## src/rtl/conv_col_feeder_pkg.sv

```systemverilog
// Shared definitions for the convolver column feeder.
// Build option: CONV_COL_FEEDER_PAD_EN adds one zero column on each side of the image.
package conv_col_feeder_pkg;

  localparam int BIT_LEN_DEF  = 8;
  localparam int ADDR_LEN_DEF = 10;

`ifdef CONV_COL_FEEDER_PAD_EN
  localparam int PAD_COLS = 1;
`else
  localparam int PAD_COLS = 0;
`endif

  // Narrowest image that still yields at least one 3x3 window.
  localparam int MIN_WIDTH = 3 - 2 * PAD_COLS;

  typedef enum logic [2:0] {
    ST_IDLE,
    ST_KLOAD,
    ST_STREAM,
    ST_FLUSH,
    ST_DONE
  } state_t;

  localparam logic SEL_KERNEL = 1'b0;
  localparam logic SEL_IMAGE  = 1'b1;

  // Flat index of kernel element (r,c) inside the packed coefficient bus.
  function automatic int kidx(input int r, input int c);
    return 3 * r + c;
  endfunction

endpackage

```

## src/rtl/conv_col_rdpipe.sv

```systemverilog
// Line-memory read sequencer, 1-cycle return register and result-valid regeneration.
// Build option: CONV_COL_FEEDER_PAD_EN (only affects when the parent issues go).
import conv_col_feeder_pkg::*;

module conv_col_rdpipe #(
  parameter int BIT_LEN  = BIT_LEN_DEF,
  parameter int ADDR_LEN = ADDR_LEN_DEF
) (
  input  logic                  clk,
  input  logic                  reset,
  input  logic                  go,
  input  logic [ADDR_LEN-1:0]   width,
  input  logic                  img_valid,
  input  logic [3*BIT_LEN-1:0]  col_in,
  output logic                  rd_en,
  output logic [ADDR_LEN-1:0]   addr,
  output logic [3*BIT_LEN-1:0]  col_q,
  output logic                  res_valid
);

  localparam logic [ADDR_LEN-1:0] ADDR_ONE  = ADDR_LEN'(1);
  localparam logic [ADDR_LEN+1:0] IDX_ONE   = (ADDR_LEN+2)'(1);
  localparam logic [ADDR_LEN+1:0] FIRST_RES = (ADDR_LEN+2)'(3);

  logic [ADDR_LEN-1:0] left;
  logic                rd_d;
  logic [ADDR_LEN+1:0] img_idx;

  // Issue one read per cycle for addresses 0..width-1 once go fires.
  always_ff @(posedge clk) begin
    if (reset) begin
      rd_en <= 1'b0;
      addr  <= '0;
      left  <= '0;
    end else if (go) begin
      rd_en <= 1'b1;
      addr  <= '0;
      left  <= width - ADDR_ONE;
    end else if (rd_en) begin
      if (left == '0) begin
        rd_en <= 1'b0;
      end else begin
        addr <= addr + ADDR_ONE;
        left <= left - ADDR_ONE;
      end
    end
  end

  // Capture returned data one cycle after each read; zero when nothing was read.
  always_ff @(posedge clk) begin
    if (reset) begin
      rd_d  <= 1'b0;
      col_q <= '0;
    end else begin
      rd_d  <= rd_en;
      col_q <= rd_d ? col_in : '0;
    end
  end

  // Image valids are contiguous, so the index restarts whenever they stop;
  // a window is complete from the fourth image column onward.
  always_ff @(posedge clk) begin
    if (reset) begin
      img_idx   <= '0;
      res_valid <= 1'b0;
    end else begin
      res_valid <= img_valid && (img_idx >= FIRST_RES);
      img_idx   <= img_valid ? img_idx + IDX_ONE : '0;
    end
  end

endmodule

```

## src/rtl/conv_col_feeder.sv

```systemverilog
// Column-triplet source for the 3x3 convolver: kernel load, image stream, flush.
// Build option: CONV_COL_FEEDER_PAD_EN inserts a zero column before and after the image.
//
// state  | meaning
// IDLE   | waiting for an accepted start
// KLOAD  | three kernel columns, select=0
// STREAM | image columns (plus pad columns when enabled), select=1
// FLUSH  | one all-zero column pushing out the last window
// DONE   | one-cycle completion pulse
import conv_col_feeder_pkg::*;

module conv_col_feeder #(
  parameter int BIT_LEN  = BIT_LEN_DEF,
  parameter int ADDR_LEN = ADDR_LEN_DEF
) (
  input  logic                  CLK100MHZ,
  input  logic                  i_reset,
  input  logic                  i_start,
  input  logic [ADDR_LEN-1:0]   i_width,
  input  logic [9*BIT_LEN-1:0]  i_kernel,
  input  logic [3*BIT_LEN-1:0]  i_col,
  output logic                  o_rd_en,
  output logic [ADDR_LEN-1:0]   o_addr,
  output logic [BIT_LEN-1:0]    o_dato0,
  output logic [BIT_LEN-1:0]    o_dato1,
  output logic [BIT_LEN-1:0]    o_dato2,
  output logic                  o_valid,
  output logic                  o_selecK_I,
  output logic                  o_res_valid,
  output logic                  o_busy,
  output logic                  o_done
);

  localparam logic [ADDR_LEN-1:0] MIN_W     = ADDR_LEN'(MIN_WIDTH);
  localparam logic [ADDR_LEN:0]   CNT_ONE   = (ADDR_LEN+1)'(1);
  localparam logic [ADDR_LEN:0]   KLOAD_CNT = (ADDR_LEN+1)'(2);
  localparam logic [ADDR_LEN:0]   PAD_EXTRA = (ADDR_LEN+1)'(2 * PAD_COLS);
  // Reads start in KLOAD step 0, or step 1 when a leading pad column is inserted.
  localparam logic [ADDR_LEN:0]   RD_GO_CNT = (ADDR_LEN+1)'(2 - PAD_COLS);

  state_t               state, state_nxt;
  logic [ADDR_LEN:0]    cnt, cnt_nxt;
  logic [ADDR_LEN-1:0]  width_q;
  logic [9*BIT_LEN-1:0] kernel_q;
  logic                 accept;
  logic                 rd_go;
  logic [1:0]           kstep;
  logic [3*BIT_LEN-1:0] col_q;

  // State, down-counter and run parameters captured at start.
  always_ff @(posedge CLK100MHZ) begin
    if (i_reset) begin
      state    <= ST_IDLE;
      cnt      <= '0;
      width_q  <= '0;
      kernel_q <= '0;
    end else begin
      state <= state_nxt;
      cnt   <= cnt_nxt;
      if (accept) begin
        width_q  <= i_width;
        kernel_q <= i_kernel;
      end
    end
  end

  // Next-state and output decode; o_dato is zero whenever valid is low.
  always_comb begin
    state_nxt  = state;
    cnt_nxt    = cnt;
    accept     = 1'b0;
    rd_go      = 1'b0;
    kstep      = 2'd2 - cnt[1:0];
    o_valid    = 1'b0;
    o_selecK_I = SEL_KERNEL;
    o_dato0    = '0;
    o_dato1    = '0;
    o_dato2    = '0;
    o_busy     = 1'b1;
    o_done     = 1'b0;
    case (state)
      ST_IDLE: begin
        o_busy = 1'b0;
        if (i_start && (i_width >= MIN_W)) begin
          accept    = 1'b1;
          state_nxt = ST_KLOAD;
          cnt_nxt   = KLOAD_CNT;
        end
      end
      ST_KLOAD: begin
        o_valid = 1'b1;
        o_dato0 = kernel_q[kidx(int'(kstep), 0)*BIT_LEN +: BIT_LEN];
        o_dato1 = kernel_q[kidx(int'(kstep), 1)*BIT_LEN +: BIT_LEN];
        o_dato2 = kernel_q[kidx(int'(kstep), 2)*BIT_LEN +: BIT_LEN];
        rd_go   = (cnt == RD_GO_CNT);
        if (cnt == '0) begin
          state_nxt = ST_STREAM;
          cnt_nxt   = {1'b0, width_q} + PAD_EXTRA - CNT_ONE;
        end else begin
          cnt_nxt = cnt - CNT_ONE;
        end
      end
      ST_STREAM: begin
        o_valid    = 1'b1;
        o_selecK_I = SEL_IMAGE;
        {o_dato2, o_dato1, o_dato0} = col_q;
        if (cnt == '0) begin
          state_nxt = ST_FLUSH;
        end else begin
          cnt_nxt = cnt - CNT_ONE;
        end
      end
      ST_FLUSH: begin
        o_valid    = 1'b1;
        o_selecK_I = SEL_IMAGE;
        state_nxt  = ST_DONE;
      end
      ST_DONE: begin
        o_done    = 1'b1;
        state_nxt = ST_IDLE;
      end
      default: state_nxt = ST_IDLE;
    endcase
  end

  conv_col_rdpipe #(
    .BIT_LEN  (BIT_LEN),
    .ADDR_LEN (ADDR_LEN)
  ) u_rdpipe (
    .clk       (CLK100MHZ),
    .reset     (i_reset),
    .go        (rd_go),
    .width     (width_q),
    .img_valid (o_valid && (o_selecK_I == SEL_IMAGE)),
    .col_in    (i_col),
    .rd_en     (o_rd_en),
    .addr      (o_addr),
    .col_q     (col_q),
    .res_valid (o_res_valid)
  );

endmodule

```

## config.mk

```make
export PLATFORM = ihp-sg13g2
export DESIGN_NAME = conv_col_feeder
export DESIGN_NICKNAME = d
export VERILOG_FILES = /design/src/rtl/conv_col_feeder_pkg.sv /design/src/rtl/conv_col_rdpipe.sv /design/src/rtl/conv_col_feeder.sv
export SDC_FILE = /design/constraint.sdc
export NUM_CORES = 1
export LEC_CHECK = 0
export BUFFER_PORTS_ARGS = -buffer_cell sg13g2_buf_2
export CAP_MARGIN = 20
export CELL_PAD_IN_SITES_DETAIL_PLACEMENT = 1
export CELL_PAD_IN_SITES_GLOBAL_PLACEMENT = 1
export CORE_MARGIN = 20
export CORE_UTILIZATION = 40
export DETAILED_ROUTE_END_ITERATION = 8
export PLACE_DENSITY = 0.87
export SLEW_MARGIN = 10
export SYNTH_ARGS = -nofsm -noshare
export SYNTH_HDL_FRONTEND = slang
export SYNTH_SLANG_ARGS = --single-unit
```

## constraint.sdc

```tcl
create_clock -name CLK100MHZ -period 1.35 [get_ports CLK100MHZ]
set_input_delay 0.27 -clock CLK100MHZ [delete_from_list [all_inputs] [get_ports CLK100MHZ]]
set_output_delay 0.27 -clock CLK100MHZ [all_outputs]
set_load 0.01 [all_outputs]
```

### After elaboration in Yosys (flattened, before gate mapping)

Cells that the tools add are included.

* memory bits (read-only): 0
* bits of input ports: 109
* latch bits: 0
* flip-flop bits (word level): 155
* output and inout bits: 40
* memory bits (writable): 0
* memories kept: 0

* multipliers: 1
* mux-type cells: 24
* $lt $le $gt $ge: 2
* shifts and indexed selects: 3
* bitwise gates (word level): 3
* add/sub/neg operators: 9
* equality and inequality tests: 10
* div/mod/pow operators: 0
* reduce and logical (&&, ||, !) cells: 17

Operator list (number)
* $shiftx 72x32->8: 2
* $shiftx 72x9->8: 1
* $pmux 8 s2: 3
* $mux 11: 3
* $pmux 11 s3: 1
* $mux 10: 3
* $add 29x2->29 const B: 1
* $sub 10x1->10 const B: 2
* $add 12x1->12 const B: 1
* $ge 12x2->1 const B: 1
* $pmux 3 s4: 1
* $eq 11x2->1 const B: 1
* $logic_not 11->1: 1
* $sub 10x1->11 const B: 1
* $sub 11x1->11 const B: 1
* $add 10x1->10 const B: 1
* $ge 10x2->1 const B: 1
* $logic_not 10->1: 1
* $mux 1: 10
* $ne 2x2->1 const B: 5
* $mux 3: 3
* $reduce_or 2->1: 4
* $eq 3x2->1 const B: 2
* $reduce_and 3->1: 2
* other kinds (12): 17

### Depth between registers and ports, before layout

Gate-level depths: netlist (run 1).

* depth in word-level cells: 6
* depth in mapped cells: 10
* gate-level depth less buffers: 6

### Modules after synthesis

From an unflattened synthesis (run 1), not the netlist that was laid out.

* cell total of the unflattened synthesis: 892
* area, all modules: 14581.1 um^2

Modules (own cells, without submodules)
* conv_col_feeder: cells each 629, instances 1, area an instance 9588.0 um^2, sequential area each 4702.9 um^2
* conv_col_rdpipe: cells each 263, instances 1, area an instance 4993.1 um^2, sequential area each 2890.3 um^2

### Worst setup path before layout (run 1)

Ideal clock, no wire load.

* kind: input to register
* from: input i_width[3]
* to: register cnt[0]
* arrival time: 1.138 ns
* slack: 0.074 ns
* required time: 1.212 ns
* buffers on the path: 1
* cell stages on the path: 7
* path through: or4_1 -> or3_1 -> o21ai_1 -> nand2b_1 -> buf_4 -> nor2_1 -> a221oi_1

* longest elaborated chain between the ends: 4

Ends and longest elaborated chain
* start: declaration: line conv_col_feeder.sv:19 `input logic [ADDR_LEN-1:0] i_width,`
* $ge 10x2->1: line conv_col_feeder.sv:84 `if (i_start && (i_width >= MIN_W)) begin`
* $logic_and 1x1->1: line conv_col_feeder.sv:84
* $ne 2x2->1 (no line)
* $reduce_and 3->1 (no line)
* end signal: assignment: line conv_col_feeder.sv:59 `cnt <= cnt_nxt;`
* end: declaration: line conv_col_feeder.sv:42 `logic [ADDR_LEN:0] cnt, cnt_nxt;`

No other way between the ends.
A chain may end at the register's enable or synchronous reset.

### Worst setup path in the final report (run 1)

* from: register state[1]
* to: register cnt[9]

* longest elaborated chain between the ends: 3
* elaborated cells on any way between the ends: 8
* classes of those cells: eq/ne (4); mux (1); reduce/logical (3)

Ends and longest elaborated chain
* start: declaration: line conv_col_feeder.sv:41 `state_t state, state_nxt;`
* start signal: assignment: line conv_col_feeder.sv:58 `state <= state_nxt;`
* $eq 3x2->1, or another cell as far along: line conv_col_feeder.sv:81 `case (state)`
* $ne 2x2->1 (no line) or $reduce_bool 3->1 (tied branches)
* $reduce_and 3->1 (no line)

Several ways; a longest one is shown, not always the timed one.

==> results of run 1 <==
placed cells by master, fill, tap and decap left out, types with 7 or more instances in the layout:
master,n
buf_4,12
xor2_1,17
nand2b_1,8
inv_1,10
and2_1,28
buf_2,182
dfrbpq_2,7
xnor2_1,14
a21oi_1,102
nand3_1,10
buf_8,68
nand2_1,184
nand2_2,27
a22oi_1,27
mux2_1,26
nand4_1,7
dfrbpq_1,148
o21ai_1,41
nor2_2,12
tiehi,155
buf_16,24
nor4_1,8
buf_1,108
nor2_1,48
final cells by class:
| cell class | instances | area share [%] |
|---|---|---|
| Inverter | 7 | 0.2233 |
| Sequential cell | 155 | 37.44 |
| Clock inverter | 5 | 0.1340 |
| Timing Repair Buffer | 345 | 18.69 |
| Clock buffer | 49 | 7.404 |
| Tie cell | 155 | 5.537 |
| Multi-Input combinational cell | 634 | 30.57 |
where the power goes:
group / switching (mW) / internal (mW)
Combinational: 3.41 / 2.98
Sequential: 0.345 / 7.11
Clock: 1.74 / 3.53
Total: 5.50 / 13.6
state kept, by name, summed over array words and instances, names as in the netlist, 3 cells and up:
name	count
u_rdpipe.col_q	24
u_rdpipe.left	10
cnt	11
kernel_q	72
u_rdpipe.addr	10
state	3
u_rdpipe.img_idx	12
width_q	10
timing repair:
action	CTS	global route
pin swaps	33	27
resized for setup	66	74
cloned	0	0
setup buffers	29	31
setup endpoints to repair	28	103
worst max-delay path, delay by kind of cell, from the launching register on:
family	cells	cell delay, ps
AO/OA/AOI/OAI	2	200
AND/OR/NAND/NOR	2	270
flip-flops	1	210
buffers and inverters	12	830
logic make-up (layout without fill, tap and decap cells):
| group | Yosys count | after routing |
|---|---|---|
| other | 1 | 155 |
| AO/OA/AOI/OAI | 186 | 186 |
| AND/OR/NAND/NOR | 391 | 391 |
| flip-flops | 155 | 155 |
| multiplexers | 26 | 26 |
| buffers and inverters | 70 | 406 |
| XOR/XNOR | 31 | 31 |
final timing paths:
| kind | end | slack (ps) | cells past startpoint |
|---|---|---|---|
| max | cnt[9]$_SDFFE_PP0P_ | -300 | 16 |
| min | u_rdpipe.col_q[21]$_SDFF_PP0_ | 30 | 2 |
| max reg2reg | cnt[9]$_SDFFE_PP0P_ | -300 | 16 |
| min reg2reg | kernel_q[41]$_SDFFE_PP0P_ | 300 | 2 |
metal layers:
metal   up-vias  part of all wire, %
Metal1     3875                    -
Metal5        -                    0
Metal4        0                  5.4
Metal3      304                   39
Metal2     3893                   56
==> results.sh, run 1 <==
export IMPL_status="finished with violations"
export IMPL_violations="max-fanout violations, negative setup slack"
export IMPL_synth_top_area_share_pct=53.51
export IMPL_p_per_area_mw_per_mm2=940.6
export IMPL_clk_pin_slew_ps=30
export IMPL_ys_ff_latch=155
export IMPL_fin_util_pct=58.29
export IMPL_layout_drive_gt1_share_pct=26.44
export IMPL_cpMostUsedCell="buf_1"
export IMPL_synth_largest_area_cell="dfrbpq_1"
export IMPL_worst_ep_required_time_ps=1600
export IMPL_rsz0062_at_grt="yes"
export IMPL_crit_slowest_cell="dfrbpq_2"
export IMPL_hp_class="primary input to register"
export IMPL_instances_no_fill=1350
export IMPL_ctsRootBufferMaster="buf_8"
export IMPL_rr_startpoint="state[1]$_SDFFE_PP0P_"
export IMPL_dr_wl_metal3_um=16980
export IMPL_grt_pass1_vias=8021
export IMPL_syn_inst=860
export IMPL_die_h_um=228.4
export IMPL_finalPower_mw=19.11
export IMPL_skew_ps=16.82
export IMPL_seq_area_frac_synth_pct=53.51
export IMPL_metal2_usage_pct=26.89
export IMPL_syn_avg_cell_area_sq_um=16.50
export IMPL_nFillCells=2305
export IMPL_cp_startpoint="state[1]$_SDFFE_PP0P_"
export IMPL_metal3_usage_pct=14.11
export IMPL_vias=8072
export IMPL_drv_slew=0
export IMPL_dr_pass1_iters=5
export IMPL_antenna_found_initial=0
export IMPL_worst_hold_startpoint="i_col[21]"
export IMPL_slowest_delay_ps=210
export IMPL_drtAntennaViolNets=0
export IMPL_routabilityCongestion=0.5600
export IMPL_end_kind="register"
export IMPL_htree_levels=5
export IMPL_wire_per_inst_um=32.37
export IMPL_clk_latency_ps=390
export IMPL_nNetsFinal=1456
export IMPL_drt_total_wl_um=43700
export IMPL_cts_sinks=155
export IMPL_critPathLaunchType="register"
export IMPL_num_io_pins=149
export IMPL_cts_tree="built"
export IMPL_critical_path_cell_chain="nand2b_1 > buf_1 > buf_1 > buf_1 > buf_2 > buf_2 > buf_1 > buf_1 > buf_2 > buf_1 > buf_1 > buf_2 > inv_2 > a21oi_2 > nor4_2 > a21o_1"
export IMPL_rows=49
export IMPL_die_area_sq_mm=0.05214
export IMPL_core_area_sq_mm=0.03485
export IMPL_ys_types=37
export IMPL_start_util_pct=40.72
export IMPL_arrival_ps=1900
export IMPL_seqCellArea_sq_mm=0.007606
export IMPL_synth_ff_type="dfrbpq_1"
export IMPL_wl_metal4_um=2339
export IMPL_globalRouteOverflowTotal=0
export IMPL_ys_top_cells_by_area="dfrbpq_1, nand2_1, a21oi_1"
export IMPL_synth_mux_area_share_pct=3.325
export IMPL_synth_simple_area_share_pct=23.13
export IMPL_wl_metal2_um=24380
export IMPL_clock_path_buffers=3
export IMPL_grtUsageTotal_pct=9.951
export IMPL_min_period_ps=1654
export IMPL_maxCapViolations=0
export IMPL_drv_fanout=1
export IMPL_synth_xor_area_share_pct=3.171
export IMPL_first_iter_violations=496
export IMPL_drt_vias_per_instance=5.979
export IMPL_drc=0
export IMPL_hold_ws_ps=32.32
export IMPL_worstMarginPinSlew_ps=275.0
export IMPL_fmax_mhz=604.4
export IMPL_multi_input_area_sq_mm=0.006211
export IMPL_preCtsSetupSlack_ps=-61.92
export IMPL_synth_compound_area_share_pct=12.65
export IMPL_placed_cells_incl_taps=1240
export IMPL_setup_ws_ps=-304.4
export IMPL_synthToLayoutAreaGrowth_pct=43.17
export IMPL_synth_most_common_cell="nand2_1"
export IMPL_n_antenna_cell=0
export IMPL_hold_viol_final=0
export IMPL_yosys_top_cells_count="nand2_1, dfrbpq_1, a21oi_1"
export IMPL_setup_tns_ps=-6691
export IMPL_setup_viol=40
export IMPL_cts_hold_buf=0
export IMPL_die_w_um=228.4
export IMPL_yosysWarnings=1
export IMPL_syn_area_sq_mm=0.01419
export IMPL_dpl_instance_area_sq_mm=0.01759
export IMPL_grtUsagemetal4_pct=0.2624
export IMPL_worstSetupPathType="register to register"
export IMPL_slew_headroom_pct=89.03
export IMPL_critPathMaxFanout=4
export IMPL_synth_comb_area_leader="simple AND/OR/NAND/NOR gates"
export IMPL_cts_buffers=49
export IMPL_irDropWorstVdd_mv=29.97
export IMPL_grt_busiest_layer="Metal2"
export IMPL_hpwlAfterDp_um=27720
export IMPL_grt_pass1_wl_um=58730
export IMPL_grt_max_degree=17
export IMPL_period_share_pct=122.6
export IMPL_stdcell_area_sq_mm=0.02032
export IMPL_port_buffers=148
export IMPL_taps=0
export IMPL_total_leakage_power_nw=907.5
No activity file was read; power rests on OpenSTA's default activity.
==> inputs of run 2 (changes only) <==
--- a/config.mk
+++ b/config.mk
@@ -5,15 +5,17 @@
 export SDC_FILE = /design/constraint.sdc
 export NUM_CORES = 1
 export LEC_CHECK = 0
-export BUFFER_PORTS_ARGS = -buffer_cell sg13g2_buf_2
+export BUFFER_PORTS_ARGS = -buffer_cell sg13g2_buf_1
 export CAP_MARGIN = 20
 export CELL_PAD_IN_SITES_DETAIL_PLACEMENT = 1
 export CELL_PAD_IN_SITES_GLOBAL_PLACEMENT = 1
 export CORE_MARGIN = 20
-export CORE_UTILIZATION = 40
+export CORE_UTILIZATION = 41
+export CTS_BUF_LIST = sg13g2_buf_2
 export DETAILED_ROUTE_END_ITERATION = 8
-export PLACE_DENSITY = 0.87
+export PLACE_DENSITY = 0.89
 export SLEW_MARGIN = 10
 export SYNTH_ARGS = -nofsm -noshare
 export SYNTH_HDL_FRONTEND = slang
+export SYNTH_HIERARCHICAL = 1
 export SYNTH_SLANG_ARGS = --single-unit
==> results.sh, run 2 <==
export IMPL_ys_top_cells_by_area="dfrbpq_1, nand2_1, a21oi_1"
export IMPL_cts_buffers=49
export IMPL_taps=0
export IMPL_fmax_mhz=527.7
export IMPL_nFillCells=2241
export IMPL_seq_area_frac_synth_pct=52.08
export IMPL_routabilityCongestion=0.5605
export IMPL_drtAntennaViolNets=0
export IMPL_p_per_area_mw_per_mm2=902.9
export IMPL_period_share_pct=140.4
export IMPL_globalRouteOverflowTotal=0
export IMPL_yosys_top_cells_count="nand2_1, dfrbpq_1, a21oi_1"
export IMPL_drt_total_wl_um=60130
export IMPL_hp_class="primary input to register"
export IMPL_dr_pass1_iters=5
export IMPL_vias=9958
export IMPL_ys_types=37
export IMPL_rsz0062_at_grt="yes"
export IMPL_ff2ff_setup_slack_ps=-440
export IMPL_ys_ff_latch=155
export IMPL_synth_xor_area_share_pct=3.186
export IMPL_port_buffers=148
export IMPL_syn_avg_cell_area_sq_um=16.35
export IMPL_hold_viol_final=1
export IMPL_antenna_found_initial=0
export IMPL_clk_latency_ps=500
export IMPL_clk_pin_slew_ps=80
export IMPL_start_util_pct=41.84
export IMPL_slew_headroom_pct=88.36
export IMPL_hpwlAfterDp_um=30020
export IMPL_synth_simple_area_share_pct=23.44
export IMPL_instances_no_fill=1498
export IMPL_setup_ws_ps=-545.1
export IMPL_num_io_pins=149
export IMPL_preCtsSetupSlack_ps=-437.4
export IMPL_syn_inst=892
export IMPL_synth_largest_area_cell="dfrbpq_1"
export IMPL_worstSetupPathType="register to output port"
export IMPL_hold_ws_ps=-13.01
export IMPL_cts_tree="built"
export IMPL_cts_sinks=155
export IMPL_critPathLaunchType="register"
export IMPL_die_area_sq_mm=0.05225
export IMPL_die_w_um=228.6
export IMPL_drc=0
export IMPL_arrival_ps=1630
export IMPL_final_common_cell="buf_1"
export IMPL_worstMarginPinSlew_ps=291.8
export IMPL_irDropWorstVdd_mv=14.91
export IMPL_n_antenna_cell=0
export IMPL_status="finished with violations"
export IMPL_final_cell_mix="buf_1, tiehi, dfrbpq_1"
export IMPL_maxCapViolations=0
export IMPL_core_area_sq_mm=0.03485
export IMPL_wire_per_inst_um=40.14
export IMPL_synthToLayoutAreaGrowth_pct=54.07
export IMPL_die_h_um=228.6
export IMPL_synth_ff_type="dfrbpq_1"
export IMPL_p_switching_mw=7.201
export IMPL_finalPower_mw=20.29
export IMPL_syn_area_sq_mm=0.01458
export IMPL_ctsRootBufferMaster="buf_2"
export IMPL_power_share_sequential_pct=37.9
export IMPL_violations="negative hold slack, max-fanout violations, negative setup slack"
export IMPL_nNetsFinal=1603
export IMPL_layout_drive_gt1_share_pct=26.03
export IMPL_dr_wl_metal3_um=20220
export IMPL_grt_pass1_wl_um=70660
export IMPL_combinationalPowerShare_pct=51.6
export IMPL_grt_max_degree=17
export IMPL_p_int_mw=13.08
export IMPL_synth_compound_area_share_pct=13.37
export IMPL_htree_levels=5
export IMPL_sw_frac_of_total_pct=35.50
export IMPL_top_register="kernel_q"
export IMPL_critPathMaxFanout=8
export IMPL_p_clk_share_pct=10.5
export IMPL_drv_fanout=1
export IMPL_worst_ep_required_time_ps=1080
export IMPL_total_leakage_power_nw=772.6
export IMPL_synth_comb_area_leader="simple AND/OR/NAND/NOR gates"
export IMPL_rows=49
export IMPL_largest_register_ffs=72
export IMPL_drt_vias_per_instance=6.648
export IMPL_synth_mux_area_share_pct=3.484
export IMPL_yosysWarnings=4
export IMPL_grt_pass1_vias=8889
export IMPL_synth_top_area_share_pct=52.08
export IMPL_setup_viol=141
export IMPL_first_iter_violations=996
export IMPL_end_kind="output port"
export IMPL_skew_ps=39.51
export IMPL_min_period_ps=1895
export IMPL_wl_metal2_um=31000
export IMPL_placed_cells_incl_taps=1291
export IMPL_synth_most_common_cell="nand2_1"
export IMPL_fin_util_pct=64.47
export IMPL_clock_path_buffers=3
export IMPL_drv_slew=0
export IMPL_reg_largest_list="kernel_q x72, u_rdpipe/col_q x24, u_rdpipe/img_idx x12"
export IMPL_grtUsageTotal_pct=12.16
export IMPL_wl_metal4_um=8766
==> run 2: changes by cell type after synthesis, sizes merged, moves of 3 or more <==
cell | previous run | this run
a22oi | 27 | 33
nor3 | 11 | 16
and2 | 28 | 36
nor2b | 9 | 13
nor2 | 60 | 56
or4 | 8 | 4
o21ai | 41 | 52
or2 | 6 | 2
nand2 | 211 | 208
nor4 | 14 | 22
==> run 2: power by group through the flow <==
| stage | sequential [mW] | combinational (mW) | clock [mW] |
|---|---|---|---|
| global route | 7.71 | 11.0 | 2.30 |
| global placement | 7.64 | 5.85 | 0 |
| finish | 7.68 | 10.5 | 2.14 |
| detailed placement | 7.68 | 6.07 | 0 |
| floorplan | 7.58 | 3.95 | 0 |
| CTS | 7.57 | 7.12 | 1.92 |
==> run 2: worst paths after layout <==
kind / start / to / depth (start not counted)
hold reg to reg: kernel_q[54]$_SDFFE_PP0P_ / kernel_q[54]$_SDFFE_PP0P_ / 2
hold / removal: i_kernel[28] / kernel_q[28]$_SDFFE_PP0P_ / 3
setup / recovery: cnt[1]$_SDFFE_PP0P_ / o_dato1[3] / 7
setup reg to reg: cnt[1]$_SDFFE_PP0P_ / cnt[4]$_SDFFE_PP0P_ / 10
==> run 2: through the flow <==
stage	setup TNS, ps	instance area (sq um)
after floorplan	-920.6	15750
after global placement	-22710	17700
after detailed placement	-32870	17710
after CTS	-9835	20100
after global routing	-33100	22470
final	-24590	22470
==> run 2: worst max-delay path, cell delays in order, from the launching register on <==
cell and delay, ps:
dfrbpq_2 240, buf_8 90, buf_16 70, buf_4 130
mux2_2 230, a22oi_1 180, o21ai_1 100, buf_2 100
==> run 2: cell families after synthesis <==
| kind of cell | count (synthesis) |
|---|---|
| DFF | 155 |
| other | 2 |
| xor gates and xnor gates | 32 |
| and+or+nand+nor | 400 |
| muxes | 28 |
| AOI/OAI and AO/OA | 202 |
| buffers and inverters | 73 |
==> run 2: routing by layer <==
layer | GRT usage (%) | vias to the layer above | share of wire (%)
Metal4 | 1.461 | 18 | 15
Metal1 | - | 4227 | -
Metal2 | 33.63 | 4864 | 52
Metal5 | 0 | - | 0.23
Metal3 | 15.76 | 849 | 34
==> run 2: final cells by class <==
| cell class | count | area, sq um | area share (%) |
|---|---|---|---|
| Multi-Input combinational cell | 662 | 7143 | 31.79 |
| Inverter | 9 | 65.32 | 0.2907 |
| Sequential cell | 155 | 7604 | 33.84 |
| Timing Repair Buffer | 462 | 6049 | 26.92 |
| Clock buffer | 50 | 453.6 | 2.019 |
| Clock inverter | 5 | 27.22 | 0.1211 |
| Tie cell | 155 | 1125 | 5.007 |
==> run 2: what timing repair did <==
item / CTS / global route
hold buffers: 75 / 23
setup buffers: 23 / 35
setup endpoints to repair: 92 / 121
resized for setup: 105 / 273
pin swaps: 32 / 92
endpoints found under the hold margin: 75 / 23
